## src/rtl/mcif_rd_unpack.sv

```systemverilog
// mcif_rd_unpack
// Width-down converter that sits after the MCIF read-data alignment stage.
// Takes full-width read beats and emits them as DOUT_W words, least-significant
// lane first. A per-transfer command gives the exact number of words to emit.
// Lanes of the final beat beyond that count are dropped, and the last word
// is flagged.
//
// Ports:
//   clk, rst_n                        clock, async active-low reset
//   cmd_vld/cmd_rdy, cmd_len          transfer command (word count)
//   data_in_vld/data_in_rdy, data_in  full-width input beats
//   data_out_vld/data_out_rdy         narrow output words
//   data_out, data_out_last           word payload and end-of-transfer flag
//   busy                              transfer in progress
//
// DIN_W/DOUT_W must be a power of two and at least 2.
//
// state | meaning
// IDLE  | waiting for a command, cmd_rdy high
// LOAD  | waiting for the next input beat, no output
// SEND  | presenting lane sub of the held beat

`ifndef AXI_DATA_WIDTH
`define AXI_DATA_WIDTH 256
`endif

module mcif_rd_unpack #(
  parameter int DIN_W  = `AXI_DATA_WIDTH,
  parameter int DOUT_W = 64,
  parameter int LEN_W  = 16
) (
  input  logic              clk,
  input  logic              rst_n,
  input  logic              cmd_vld,
  input  logic [LEN_W-1:0]  cmd_len,
  output logic              cmd_rdy,
  input  logic              data_in_vld,
  input  logic [DIN_W-1:0]  data_in,
  output logic              data_in_rdy,
  output logic              data_out_vld,
  output logic [DOUT_W-1:0] data_out,
  output logic              data_out_last,
  input  logic              data_out_rdy,
  output logic              busy
);

  localparam int R     = DIN_W / DOUT_W;
  localparam int SUB_W = $clog2(R);
  localparam logic [SUB_W-1:0] SUB_LAST = SUB_W'(R - 1);
  localparam logic [LEN_W-1:0] LEN_ONE  = LEN_W'(1);

  typedef enum logic [1:0] {
    IDLE,
    LOAD,
    SEND
  } state_t;

  state_t            state;
  logic [DIN_W-1:0]  hold;
  logic [SUB_W-1:0]  sub;
  logic [LEN_W-1:0]  rem;

  logic [DOUT_W-1:0] lane [R];
  logic              is_last;
  logic              reload;

  for (genvar g = 0; g < R; g++) begin : g_lane
    assign lane[g] = hold[g*DOUT_W +: DOUT_W];
  end

  assign is_last = (rem == LEN_ONE);
  // On the top lane with more words still owed, the next beat can be taken
  // in the same cycle the current word leaves, so beat boundaries cost no bubble.
  assign reload  = (state == SEND) && (sub == SUB_LAST) && (rem > LEN_ONE);

  assign cmd_rdy       = (state == IDLE);
  assign busy          = (state != IDLE);
  assign data_out_vld  = (state == SEND);
  assign data_out_last = (state == SEND) && is_last;
  assign data_out      = lane[sub];
  assign data_in_rdy   = (state == LOAD) || (reload && data_out_rdy);

  always_ff @(posedge clk or negedge rst_n) begin
    if (!rst_n) begin
      state <= IDLE;
      hold  <= '0;
      sub   <= '0;
      rem   <= '0;
    end else begin
      case (state)
        IDLE: begin
          // A zero-length command is accepted and retired with no effect.
          if (cmd_vld && (cmd_len != '0)) begin
            rem   <= cmd_len;
            state <= LOAD;
          end
        end
        LOAD: begin
          if (data_in_vld) begin
            hold  <= data_in;
            sub   <= '0;
            state <= SEND;
          end
        end
        SEND: begin
          if (data_out_rdy) begin
            rem <= rem - LEN_ONE;
            if (is_last) begin
              state <= IDLE;
            end else if (sub == SUB_LAST) begin
              if (data_in_vld) begin
                hold <= data_in;
                sub  <= '0;
              end else begin
                state <= LOAD;
              end
            end else begin
              sub <= sub + SUB_W'(1);
            end
          end
        end
        default: state <= IDLE;
      endcase
    end
  end

endmodule
```

## config.mk

```make
export PLATFORM = asap7
export DESIGN_NAME = mcif_rd_unpack
export DESIGN_NICKNAME = d
export VERILOG_FILES = /design/src/rtl/mcif_rd_unpack.sv
export SDC_FILE = /design/constraint.sdc
export NUM_CORES = 1
export LEC_CHECK = 0
export ABC_AREA = 1
export BUFFER_PORTS_ARGS = -buffer_cell BUFx4_ASAP7_75t_R
export CAP_MARGIN = 20
export CORE_MARGIN = 1
export CORE_UTILIZATION = 55
export CORNER = BC
export CTS_BUF_LIST = BUFx4_ASAP7_75t_R BUFx8_ASAP7_75t_R BUFx16f_ASAP7_75t_R
export CTS_CLUSTER_SIZE = 30
export DETAILED_ROUTE_END_ITERATION = 6
export MAX_ROUTING_LAYER = M5
export PLACE_DENSITY = 0.8
export SYNTH_ARGS = -nofsm -noshare
export SYNTH_HDL_FRONTEND = slang
export SYNTH_SLANG_ARGS = --single-unit
```

## constraint.sdc

```tcl
# times in ps, capacitances in fF
create_clock -name clk -period 260 [get_ports clk]
set_clock_uncertainty 10 [all_clocks]
set_input_delay 52 -clock clk [delete_from_list [all_inputs] [get_ports clk]]
set_output_delay 52 -clock clk [all_outputs]
set_load 5 [all_outputs]
```

Yosys cells after proc, flatten, opt, wreduce, memory -nomap -nowiden. Cells that the tools add are included.

Bits in latches: 0. RAM bits: 0. Bits of input ports: 277. ROM bits: 0. Memories kept: 0. Flip-flop bits (word level): 276.

Add/subtract/negate cells: 2. Muxes and demuxes: 23. Divide/modulo/power cells: 0. Bitwise gates (word level): 1. Shift-type cells: 0. Reductions and logical operators: 15. Eq/ne operators: 11. $lt $le $gt $ge: 2. Multiply operators: 0.

Operators with widths (number): $mux 256 (4); $pmux 256 s2 (1); $bmux 64 s2 (1); $mux 64 (2); $mux 16 (2); $pmux 16 s2 (1); $mux 2 (10); $eq 16x1->1 const B (1); $gt 16x1->1 const B (1); $reduce_bool 16->1 (1); $sub 16x1->16 const B (1); $ne 2x1->1 const B (3); $pmux 2 s3 (1); $reduce_and 3->1 (2); $reduce_bool 2->1 (3); $logic_and 1x1->1 (5); $reduce_and 5->1 (1); $eq 2x2->1 const B (2); $ne 2x2->1 const B (2); $pmux 2 s2 (1); $reduce_and 4->1 (1); $ge 3x3->1 const B (1); $ne 3x1->1 const B (1); $ne 3x2->1 const B (1); other kinds (5) (5).

Logic depth before layout (Yosys ltp). Gate-level depths: netlist of run 1.

Depth in word-level cells: 5. Mapped depth: 11. Mapped depth without buffers: 8.

Worst setup path after synthesis of run 1. OpenSTA, ideal clock, no wires.

Path kind: flip-flop to output port. Start point: register rem[0]. End point: output port data_in_rdy. Stages on the path, launching flop included: 8. Data arrival time: 197.8 ps. Setup slack: 0.2 ps. Cell sequence: DFFASRHQNx1 NAND2x1 NOR2x1 NAND2x1 INVx1 NAND2x1 OA21x2 AO21x1.

Longest elaborated chain between the ends: 4.

Ends and longest elaborated chain: start: declaration (RTL line 61) `logic [LEN_W-1:0] rem;`; start signal: assignment (RTL line 94) `rem <= cmd_len;`; start signal: assignment (RTL line 107) `rem <= rem - LEN_ONE;`; $gt 16x1->1 (RTL line 74) `assign reload = (state == SEND) && (sub == SUB_LAST) && (rem > LEN_ONE);`; $logic_and 1x1->1 (RTL line 74); $logic_and 1x1->1 (RTL line 81) `assign data_in_rdy = (state == LOAD) || (reload && data_out_rdy);`; $logic_or 1x1->1 (RTL line 81); end: declaration (RTL line 39) `output logic data_in_rdy,`.

No other way between the ends.

Worst setup path in the final report of run 1.
Start point: register sub[0]. End point: output port data_out[63].

Longest elaborated chain between the ends: 4.

Ends and longest elaborated chain: start: declaration (RTL line 60) `logic [SUB_W-1:0] sub;`; start signal: assignment (RTL line 118) `sub <= sub + SUB_W'(1);`; $not 2->3 (implied by the code) (RTL line 80) `assign data_out = lane[sub];`; $bmux 64 s2 (RTL line 80); $mux 64 (implied by the code) (2 in series) (RTL line 80); end: declaration (RTL line 41) `output logic [DOUT_W-1:0] data_out,`.

No other way between the ends. The select of a mux whose other input is x is not followed.

==> results of run 1 <==
==> per-layer routing <==
layer	up-vias	part of all wire	wire length [um]
M2	11978	0.26	2280
M4	433	0.16	1400
M5	0	0.055	488
M6	0	0	0
M7	-	0	0
M3	2776	0.53	4690
M1	7239	-	-
==> flip-flops by register name, indices dropped and copies added, names as in the netlist <==
signal  count
rem        16
hold      256
sub         2
state       2
==> worst max-delay path, cell delays in order (launching register included) <==
cell and delay [ps]:
DFFASRHQNx1 42, BUFx6f 22, INVx8 11, BUFx12f 18, AO21x1 20, AO21x1 20
NAND2x1 14, BUFx6f 16
==> cell usage in the layout (no fill, tap or decap), types with 3 or more instances in the layout <==
cell type,instances
AND2x2,12
AND2x6,4
AND3x1,5
AND4x1,4
AO21x1,278
AOI21x1,11
BUFx10,5
BUFx12f,65
BUFx16f,6
BUFx2,533
BUFx24,3
BUFx3,73
BUFx4,301
BUFx4f,12
BUFx6f,121
BUFx8,36
DFFASRHQNx1,276
INVx1,20
INVx2,5
INVx3,3
NAND2x1,91
NAND2x2,6
NAND3x1,165
NAND3x2,94
NOR2x1,29
OA21x2,7
OAI21x1,277
OR2x2,5
TIEHIx1,276
XOR2x2,4
==> cells by family (layout without fill, tap and decap cells) <==
kind of cell / after synthesis / after routing / share of synthesized area
flip-flops: 276 / 276 / 0.441
other: 1 / 276 / 0.000184
XOR/XNOR: 4 / 4 / 0.00270
AND/OR/NAND/NOR: 418 / 421 / 0.236
buffers and inverters: 161 / 1187 / 0.0701
AO/OA/AOI/OAI: 578 / 578 / 0.250
==> metrics by stage <==
step	instances	hold WS [ps]	setup TNS, ps	instance area (um2)	setup WS, ps
floorplan	1713	25.1	0	249	0.218
global placement	2164	27.1	0	284	10.8
detailed placement	2164	27.5	0	284	8.88
CTS	2720	-15.9	-6502	335	-53.1
global route	2894	1.77	-7580	375	-62.8
finish	2894	4.08	-5969	375	-57.6
==> power by group through the flow <==
stage | sequential (mW) | combinational (mW) | clock (mW)
floorplan | 3.39 | 4.53 | 0
global placement | 3.42 | 5.62 | 0
detailed placement | 3.44 | 5.68 | 0
CTS | 3.40 | 6.32 | 1.33
global route | 3.49 | 8.03 | 1.40
finish | 3.47 | 7.87 | 1.36
==> area by class of cell <==
| type | count | area, um2 |
|---|---|---|
| clock buffer | 52 | 7.86 |
| clock inverter | 2 | 0.146 |
| fill | 1233 | 50.8 |
| inverter | 28 | 1.47 |
| multi-input combinational | 1003 | 129 |
| sequential | 276 | 105 |
| tap | 152 | 4.43 |
| tie | 276 | 12.1 |
| timing repair buffer | 1104 | 115 |
| timing repair inverter | 1 | 0.146 |
==> worst max path at each step <==
stage                    startpoint                     to  slack (ps)  depth (start not counted)
3_3_place_gp     sub[0]$_DFFE_PN0P_           data_out[63]          11                          6
5_1_grt          sub[0]$_DFFE_PN0P_           data_out[63]         -63                          7
2_1_floorplan    rem[0]$_DFFE_PN0P_            data_in_rdy         0.2                          7
6_report         sub[0]$_DFFE_PN0P_           data_out[63]         -58                          7
3_5_place_dp   state[1]$_DFFE_PN0P_  hold[204]$_DFFE_PN0P_           9                          8
4_1_cts          sub[1]$_DFFE_PN0P_           data_out[33]         -53                          6
==> timing repair <==
action	in CTS	in global routing
setup buffers	33	56
endpoints found under the hold margin	304	46
gates cloned	14	43
setup endpoints to repair	69	325
pin swaps	50	143
hold buffers	455	77
resized for setup	135	362
==> metrics.md, run 1 <==
| Metric | Value |
|---|---|
| Status | complete, but fails checks |
| First-pass GRT wire length | around 10,000 um |
| HP Class | in2reg |
| CTS max path bufs | 3 |
| Vias | 22.4k |
| Post-synth cell types | 31 |
| Clk root buf | BUFx4 |
| Post-synth top area share | 0.441 |
| Setup WS post-layout | -57.6 ps |
| Final setup viols | between 300 and 400 |
| Final min period | between 300 and 400 ps |
| CTS H-tree lvls | 1 |
| Final hold vios | 0 |
| Die area | 518 um2 |
| Pwr/cell area | 33,900 nW/um2 |
| Int Power | roughly 7.2 mW |
| Max Clk Rate | between 3 and 4 GHz |
| Mapped Cells | 1,438 |
| IO Pins | roughly 350 |
| First-pass DRT Iterations | 6 |
| HP Start | data_out_rdy |
| Largest net degree at the start of global routing | 62 |
| Die X | roughly 23 um |
| M3 GRT Util | 0.351 |
| Combinational Power Share | 0.620 |
| Cells on worst reg2reg path | 14 |
| Hold endpoint | state[1]$_DFFE_PN0P_ |
| Crit share post-route | 1.22 |
| Post-synth ARST share | 1.00 |
| Worst skew pair latency | between 70 and 80 ps |
| Worst-path clk slew | ~13 ps |
| GRT Max-Usage Layer | M3 |
| Synth area leader | DFFASRHQNx1 |
| Failing checks | negative setup slack |
| Site row count | 76 |
| Fin nets | roughly 3k |
| Grt M4 use | 0.0349 |
| Die Y | approximately 23 um |
| Syn. warnings | 1 |
| Register area share after synthesis | 0.441 |
| Antenna cells | 0 |
| CP Capture Type | output port |
| Routed vias/inst | around 7.7 |
| GR Util M2 | 0.339 |
| Util after Layout | 0.881 |
| Max VDD drop | ~17 mV |
| DP HPWL | about 4000 um |
| Most frequent cell after synthesis | AO21x1 |
| WP data arrival | between 200 and 300 ps |
| CTS buffer count | 31 |
| Clock power share | 0.107 |
| Register bit total from synthesis | around 280 |
| Fraction of layout cells with a size suffix above 1 | 0.476 |
| Core area | approximately 430 um2 |
| Max Cap Viol | 0 |
| Total design power | between 10 and 15 mW |
| Antenna-violating nets left | 0 |
| Critical path peak fanout | 10 |
| Initial drt markers | 580 |
| Leak Pwr | about 210 nW |
| DR WL/cell | 3.06 um |
| Net Sw Frac | 0.437 |
| Worst-Margin Slew | between 100 and 150 ps |
| Reg2reg setup slack | -27 ps |
| Hold Path Stages | 6 |
| CTS tree | built |
| P_sw | 5.55 mW |
| Final WL | roughly 9000 um |
| RR Endpoint | hold[162]$_DFFE_PN0P_ |
| Syn Area/Cell | about 0.16 um2 |
| Final Wtd Congestion | ~0.65 |
| Top_reg_cell synth | DFFASRHQNx1 |
| CP Class | reg2out |
| Area Overhead vs Synth | 58.0% |
| Gr ovfl total | 0 |
| Relative slew slack | 0.543 |
| RSZ-0062 raised after global routing | true |
| GRT Resource Usage Total | 0.206 |
| Starting Density | 0.557 |
| PortBufs | 345 |
| Residual DRC | 0 |
| Critical Path RT | between 150 and 200 ps |
| Power share of the sequential group | 0.273 |
| Clock sink total | between 200 and 300 |
| Mapped Area | approximately 240 um2 |
| Top cells by count, synth | AO21x1 (279), OAI21x1 (277), DFFASRHQNx1 (276) |
| Vias in the first global route | between 15k and 20k |
| Max-slew violation count | 0 |
| Synth top area cells | DFFASRHQNx1 (44%), NAND3x1 (18%), OAI21x1 (14%), AO21x1 (10%), NAND2x1 (3.5%) |
| Critical R2R Launch | sub[1]$_DFFE_PN0P_ |
| CP Launch Type | flop |
No activity file was read; power rests on OpenSTA's default activity.
==> run 2: changes to the inputs <==
- SKIP_CTS_REPAIR_TIMING: unset -> 1
==> run 2 against run 1 <==
  * The run ends with negative hold slack, negative setup slack unresolved
  * Worst hold slack got worse by 18 ps
  * Core utilization down 7.3 points
  * Fmax fell by 2.4%
  * Via count fell by 11%
  * Combinational power shrank 12%
  * Largest cell class unchanged
  * Sequential power down 1%
  * First-iteration DRC count shrank 21%
  * Critical path depth unchanged
==> metrics.md, run 2 (synthesis results as in run 1) <==
| Metric | Value |
|---|---|
| DP HPWL | 4040 um |
| DR WL/cell | 2.55 um |
| PortBufs | between 300 and 400 |
| Antenna cells | 0 |
| Worst path top cell family by delay | buffers and inverters |
| Initial drt markers | approximately 460 |
| Final setup TNS | -3357 ps |
| RSZ-0062 raised after global routing | true |
| First-pass DRT Iterations | 6 |
| Max-slew violation count | 0 |
| CP Launch Type | flop |
| Crit share post-route | 1.25 |
| Worst skew pair latency | about 80 ps |
| Top cell by count, worst path | AO21x1 |
| Relative slew slack | 0.553 |
| Status | complete, but fails checks |
| Critical path peak fanout | 20 |
| Residual DRC | 0 |
| Worst-path clk slew | around 13 ps |
| Critical-path cell list | BUFx6f -> INVx8 -> BUFx12f -> AO21x1 -> AO21x1 -> NAND2x1 -> BUFx4 |
| Max Cap Viol | 0 |
| CP Capture Type | output port |
| Total design power | 11.7 mW |
| Worst-Margin Slew | about 140 ps |
| Buffer and inverter count on the worst path | 4 |
| Site row count | 76 |
| Final hold vios | 42 |
| CTS H-tree lvls | 1 |
| CTS max path bufs | 3 |
| Fin nets | approximately 2.9k |
| IO Pins | between 300 and 400 |
| Setup WS post-layout | -65.4 ps |
| Antenna-violating nets left | 0 |
| Vias in the first global route | 15.8k |
| Max VDD drop | 13.5 mV |
| First-pass GRT wire length | roughly 8400 um |
| Largest registers | hold (256), rem (16) |
| Max stage delay on crit path | approximately 43 ps |
| Max Clk Rate | 3.07 GHz |
| Area Overhead vs Synth | 44.9% |
| Final min period | about 330 ps |
| Critical Path RT | 198 ps |
| Vias | about 20k |
| Slowest-stage cell, CP | DFFASRHQNx1 |
| Hold slack | -14.3 ps |
| Leak Pwr | between 150 and 200 nW |
| Die area | 518 um2 |
| Final Wtd Congestion | between 0.6 and 0.7 |
| Leading cell types in the layout, fill and taps excluded | BUFx2 (460), BUFx4 (299), AO21x1 (279) |
| Largest net degree at the start of global routing | 96 |
| Pwr/cell area | between 30,000 and 40,000 nW/um2 |
| Starting Density | 0.557 |
| CTS buffer count | 31 |
| HP Class | in2reg |
| Clock sink total | between 200 and 300 |
| Gr ovfl total | 0 |
| Largest register FFs | 256 |
| Most common library cell in the layout ignoring fill and taps | BUFx2 |
| Top reg by flops | hold |
| Failing checks | negative hold slack, negative setup slack |
| Routed vias/inst | between 7 and 8 |
| CP Class | reg2out |
| Util after Layout | 0.808 |
| Core area | roughly 430 um2 |
| Final setup viols | 77 |
| CTS tree | built |
| WP data arrival | 263 ps |
| Fraction of layout cells with a size suffix above 1 | 0.417 |
| Final WL | between 7000 and 8000 um |
| Clk root buf | BUFx4 |
| GRT Resource Usage Total | 0.163 |
| Die X | between 20 and 25 um |
| Die Y | ~23 um |
## run 2: cell count changes in the layout (fill, tap and decap cells not counted), sizes merged
cell and change:
BUF -143, AND2 -2
## run 2: routing by layer
layer  routed length [um]  global-route usage  vias up
M7                      0                   -        -
M6                      0                   -        0
M2                   2000               0.291    10716
M1                      -                   -     7016
M3                   3710               0.258     1944
M4                    970              0.0312      305
M5                    320              0.0335        0
## run 2: where the power goes
group,switching (mW),leakage (nW),internal (mW)
Sequential,0.678,31.7,2.75
Combinational,3.72,148,3.17
Clock,0.568,6.72,0.766
## run 2: tightest hold or removal path: cells and delay by family
kind / cells / cell delay, ps
buffers and inverters: 1 / 16
and+or+nand+nor: 1 / 11
AOI/OAI and AO/OA: 1 / 6
## run 2: per-stage QoR
step	std cells	setup WS, ps	cell area (um2)
finish	2749	-65.4	344
global route	2749	-68.7	344
CTS	2218	-76.3	292
detailed placement	2164	8.88	284
global placement	2164	10.8	284
floorplan	1713	0.218	249
## run 2: final timing paths
kind                       slack, ps  cells past startpoint                  from                     to
max                              -65                      7    sub[0]$_DFFE_PN0P_            data_out[7]
min                              -14                      3          data_in[156]  hold[156]$_DFFE_PN0P_
max reg2reg                       -9                     10  state[1]$_DFFE_PN0P_  hold[241]$_DFFE_PN0P_
min reg2reg                       28                      1   hold[7]$_DFFE_PN0P_    hold[7]$_DFFE_PN0P_
max in group asynchronous        174                      4                 rst_n  hold[122]$_DFFE_PN0P_
min in group asynchronous         11                      4                 rst_n     rem[3]$_DFFE_PN0P_
## run 2: final cells by class
cell class                      count  area (um2)
Timing Repair Buffer              961        94.4
Sequential cell                   276         105
Clock buffer                       52        7.86
Fill cell                        1514        81.8
Tie cell                          276        12.1
Clock inverter                      2       0.146
Tap cell                          152        4.43
Multi-Input combinational cell   1001         119
Timing Repair inverter              1       0.102
Inverter                           28        1.49
==> run 3: changes to the inputs <==
- CELL_PAD_IN_SITES_DETAIL_PLACEMENT: unset -> 0
- CELL_PAD_IN_SITES_GLOBAL_PLACEMENT: unset -> 1
- CORE_UTILIZATION: 55 -> 47
- CTS_CLUSTER_SIZE: 30 -> 10
- PLACE_DENSITY: 0.8 -> unset
- PLACE_DENSITY_LB_ADDON: unset -> 0.1
- SETUP_SLACK_MARGIN: unset -> 15.0
==> run 3 against run 2 <==
  * The flow still finishes with violations (negative hold slack, negative setup slack)
  * Core utilization shrank 10 points
  * Worst setup slack improved by 13 ps
  * Sequential power hardly changed
  * Register-to-register slack lost 9.8 ps
  * First-iteration DRC count down 35%
  * Critical path type unchanged
  * Largest cell class unchanged
==> metrics.md, run 3 (synthesis results as in run 1) <==
| Metric | Value |
|---|---|
| Crit share post-route | 1.20 |
| CTS buffer count | 31 |
| Max VDD drop | around 13 mV |
| Pwr/cell area | about 35,000 nW/um2 |
| Largest net degree at the start of global routing | 67 |
| Hold slack | -8.99 ps |
| RR Endpoint | hold[109]$_DFFE_PN0P_ |
| Clk root buf | BUFx8 |
| Top reg by flops | hold |
| Failing checks | negative hold slack, negative setup slack |
| Die Y | between 20 and 25 um |
| Clock power share | 0.141 |
| Max Clk Rate | roughly 3.2 GHz |
| Antenna-violating nets left | 0 |
| Placed insts | 2,190 |
| M2 Wirelength | ~2300 um |
| DR WL/cell | roughly 2.3 um |
| Power share of the sequential group | 0.282 |
| CTS max path bufs | 3 |
| Int Power | slightly above 7 mW |
| Gr ovfl total | 0 |
| Leak Pwr | 193 nW |
| Fin cells | approximately 2.8k |
| CP Capture Type | output port |
| M3 wire length | about 3300 um |
| Max-slew violation count | 0 |
| Final min period | 313 ps |
| Final Wtd Congestion | approximately 0.63 |
| CTS tree | built |
| Largest registers | hold (256), rem (16) |
| Critical path peak fanout | 17 |
| WP data arrival | 251 ps |
| Critical Path RT | around 200 ps |
| First-pass DRT Iterations | 4 |
| Crit path launch | sub[0]$_DFFE_PN0P_ |
| Final WL | 6510 um |
| First-pass GRT wire length | about 8900 um |
| Fin nets | around 2.9k |
| DP HPWL | 4340 um |
| Util after Layout | 0.707 |
| Clock sink total | around 280 |
| CTS H-tree lvls | 1 |
| IO Pins | 346 |
| Relative slew slack | 0.638 |
| GRT Resource Usage Total | 0.152 |
| Initial drt markers | between 200 and 300 |
| Worst-Margin Slew | about 120 ps |
| CP endpoint | data_out[30] |
| CP Launch Type | flop |
| Leading cell types in the layout, fill and taps excluded | BUFx2 (468), BUFx4 (312), AO21x1 (279) |
| Cells on worst reg2reg path | 15 |
| Vias in the first global route | approximately 16k |
| Worst skew pair latency | slightly below 80 ps |
| Die area | 598 um2 |
| RSZ-0062 raised after global routing | true |
| PortBufs | approximately 350 |
| M4 WL | a little under 700 um |
| Residual DRC | 0 |
| Critical R2R Launch | rem[1]$_DFFE_PN0P_ |
| Routed vias/inst | approximately 6.9 |
| Net Sw Frac | 0.408 |
| CP Class | reg2out |
| Final hold vios | 17 |
| Vias | 19.4k |
| Combinational Power Share | 0.578 |
| Largest register FFs | about 260 |
| Area Overhead vs Synth | 47.9% |
| Status | complete, but fails checks |
| Max Cap Viol | 0 |
| Antenna cells | 0 |
| Starting Density | 0.478 |
| HP Class | in2reg |
| Core area | roughly 500 um2 |
| Setup WS post-layout | -52.6 ps |
| Worst-path clk slew | roughly 9.4 ps |
| Final setup viols | around 310 |
| Die X | approximately 24 um |
| P_sw | approximately 4.9 mW |
| Reg2reg setup slack | -19 ps |
| Site row count | 82 |
| Most common library cell in the layout ignoring fill and taps | BUFx2 |
| Fraction of layout cells with a size suffix above 1 | 0.424 |
[run 3: cell types whose count changed in the layout (fill, tap and decap cells not counted), moves of 5 or more]
cell / before / now
BUFx2: 460 / 468
BUFx4: 299 / 312
BUFx16f: 5 / 31
BUFx3: 76 / 105
BUFx10: 8 / 0
NAND3x1: 241 / 252
BUFx6f: 95 / 90
BUFx8: 36 / 4
BUFx12f: 22 / 35
NAND3x2: 18 / 7
[run 3: layout make-up]
class | instances | area, um2
clock buffers | 31 | 9.51
clock inverters | 2 | 0.219
fillers | 2429 | 145
inverters | 28 | 1.44
multi-input cells | 1002 | 118
flip-flops and latches | 276 | 105
well taps | 164 | 4.78
tie cells | 276 | 12.1
repair buffers | 1026 | 101
[run 3: power by group through the flow]
stage	Clock [mW]	Combinational, mW	Sequential, mW
after floorplan	0	4.53	3.39
after global placement	0	5.70	3.44
after detailed placement	0	5.73	3.45
after CTS	1.72	5.74	3.42
after global routing	1.78	7.25	3.46
final	1.70	7.01	3.42
[run 3: layer usage]
layer	vias to the layer above	share of wire	track usage
M1	7133	-	-
M2	10753	0.35	0.279
M3	1291	0.51	0.233
M4	242	0.10	0.0344
M5	0	0.037	0.0260
M6	0	0	-
M7	-	0	-
[run 3: how the worst min path moves through the flow]
stage,from,to,depth (start not counted)
floorplan,rst_n,hold[0]$_DFFE_PN0P_,0
global placement,hold[97]$_DFFE_PN0P_,hold[97]$_DFFE_PN0P_,1
detailed placement,hold[94]$_DFFE_PN0P_,hold[94]$_DFFE_PN0P_,1
CTS,rst_n,hold[197]$_DFFE_PN0P_,1
global route,data_in[87],hold[87]$_DFFE_PN0P_,3
finish,data_in[13],hold[13]$_DFFE_PN0P_,3
[run 3: critical path: stages, from the launching register on]
cell and delay (ps):
DFFASRHQNx1 53, BUFx6f 25, BUFx6f 21, AO21x1 19
AO21x1 17, NAND2x1 11, BUFx4 23
[run 3: metrics by stage]
step	setup TNS (ps)	hold WS (ps)	power, mW	setup slack [ps]	cell area, um2
final	-5420	-8.99	12.1	-52.6	351
after global routing	-7079	-10.9	12.5	-58.4	351
after CTS	-3698	-33.4	10.9	-70.4	296
after detailed placement	0	27.5	9.18	8.44	286
after global placement	0	27.0	9.13	11.6	286
after floorplan	0	25.1	7.93	15.7	249
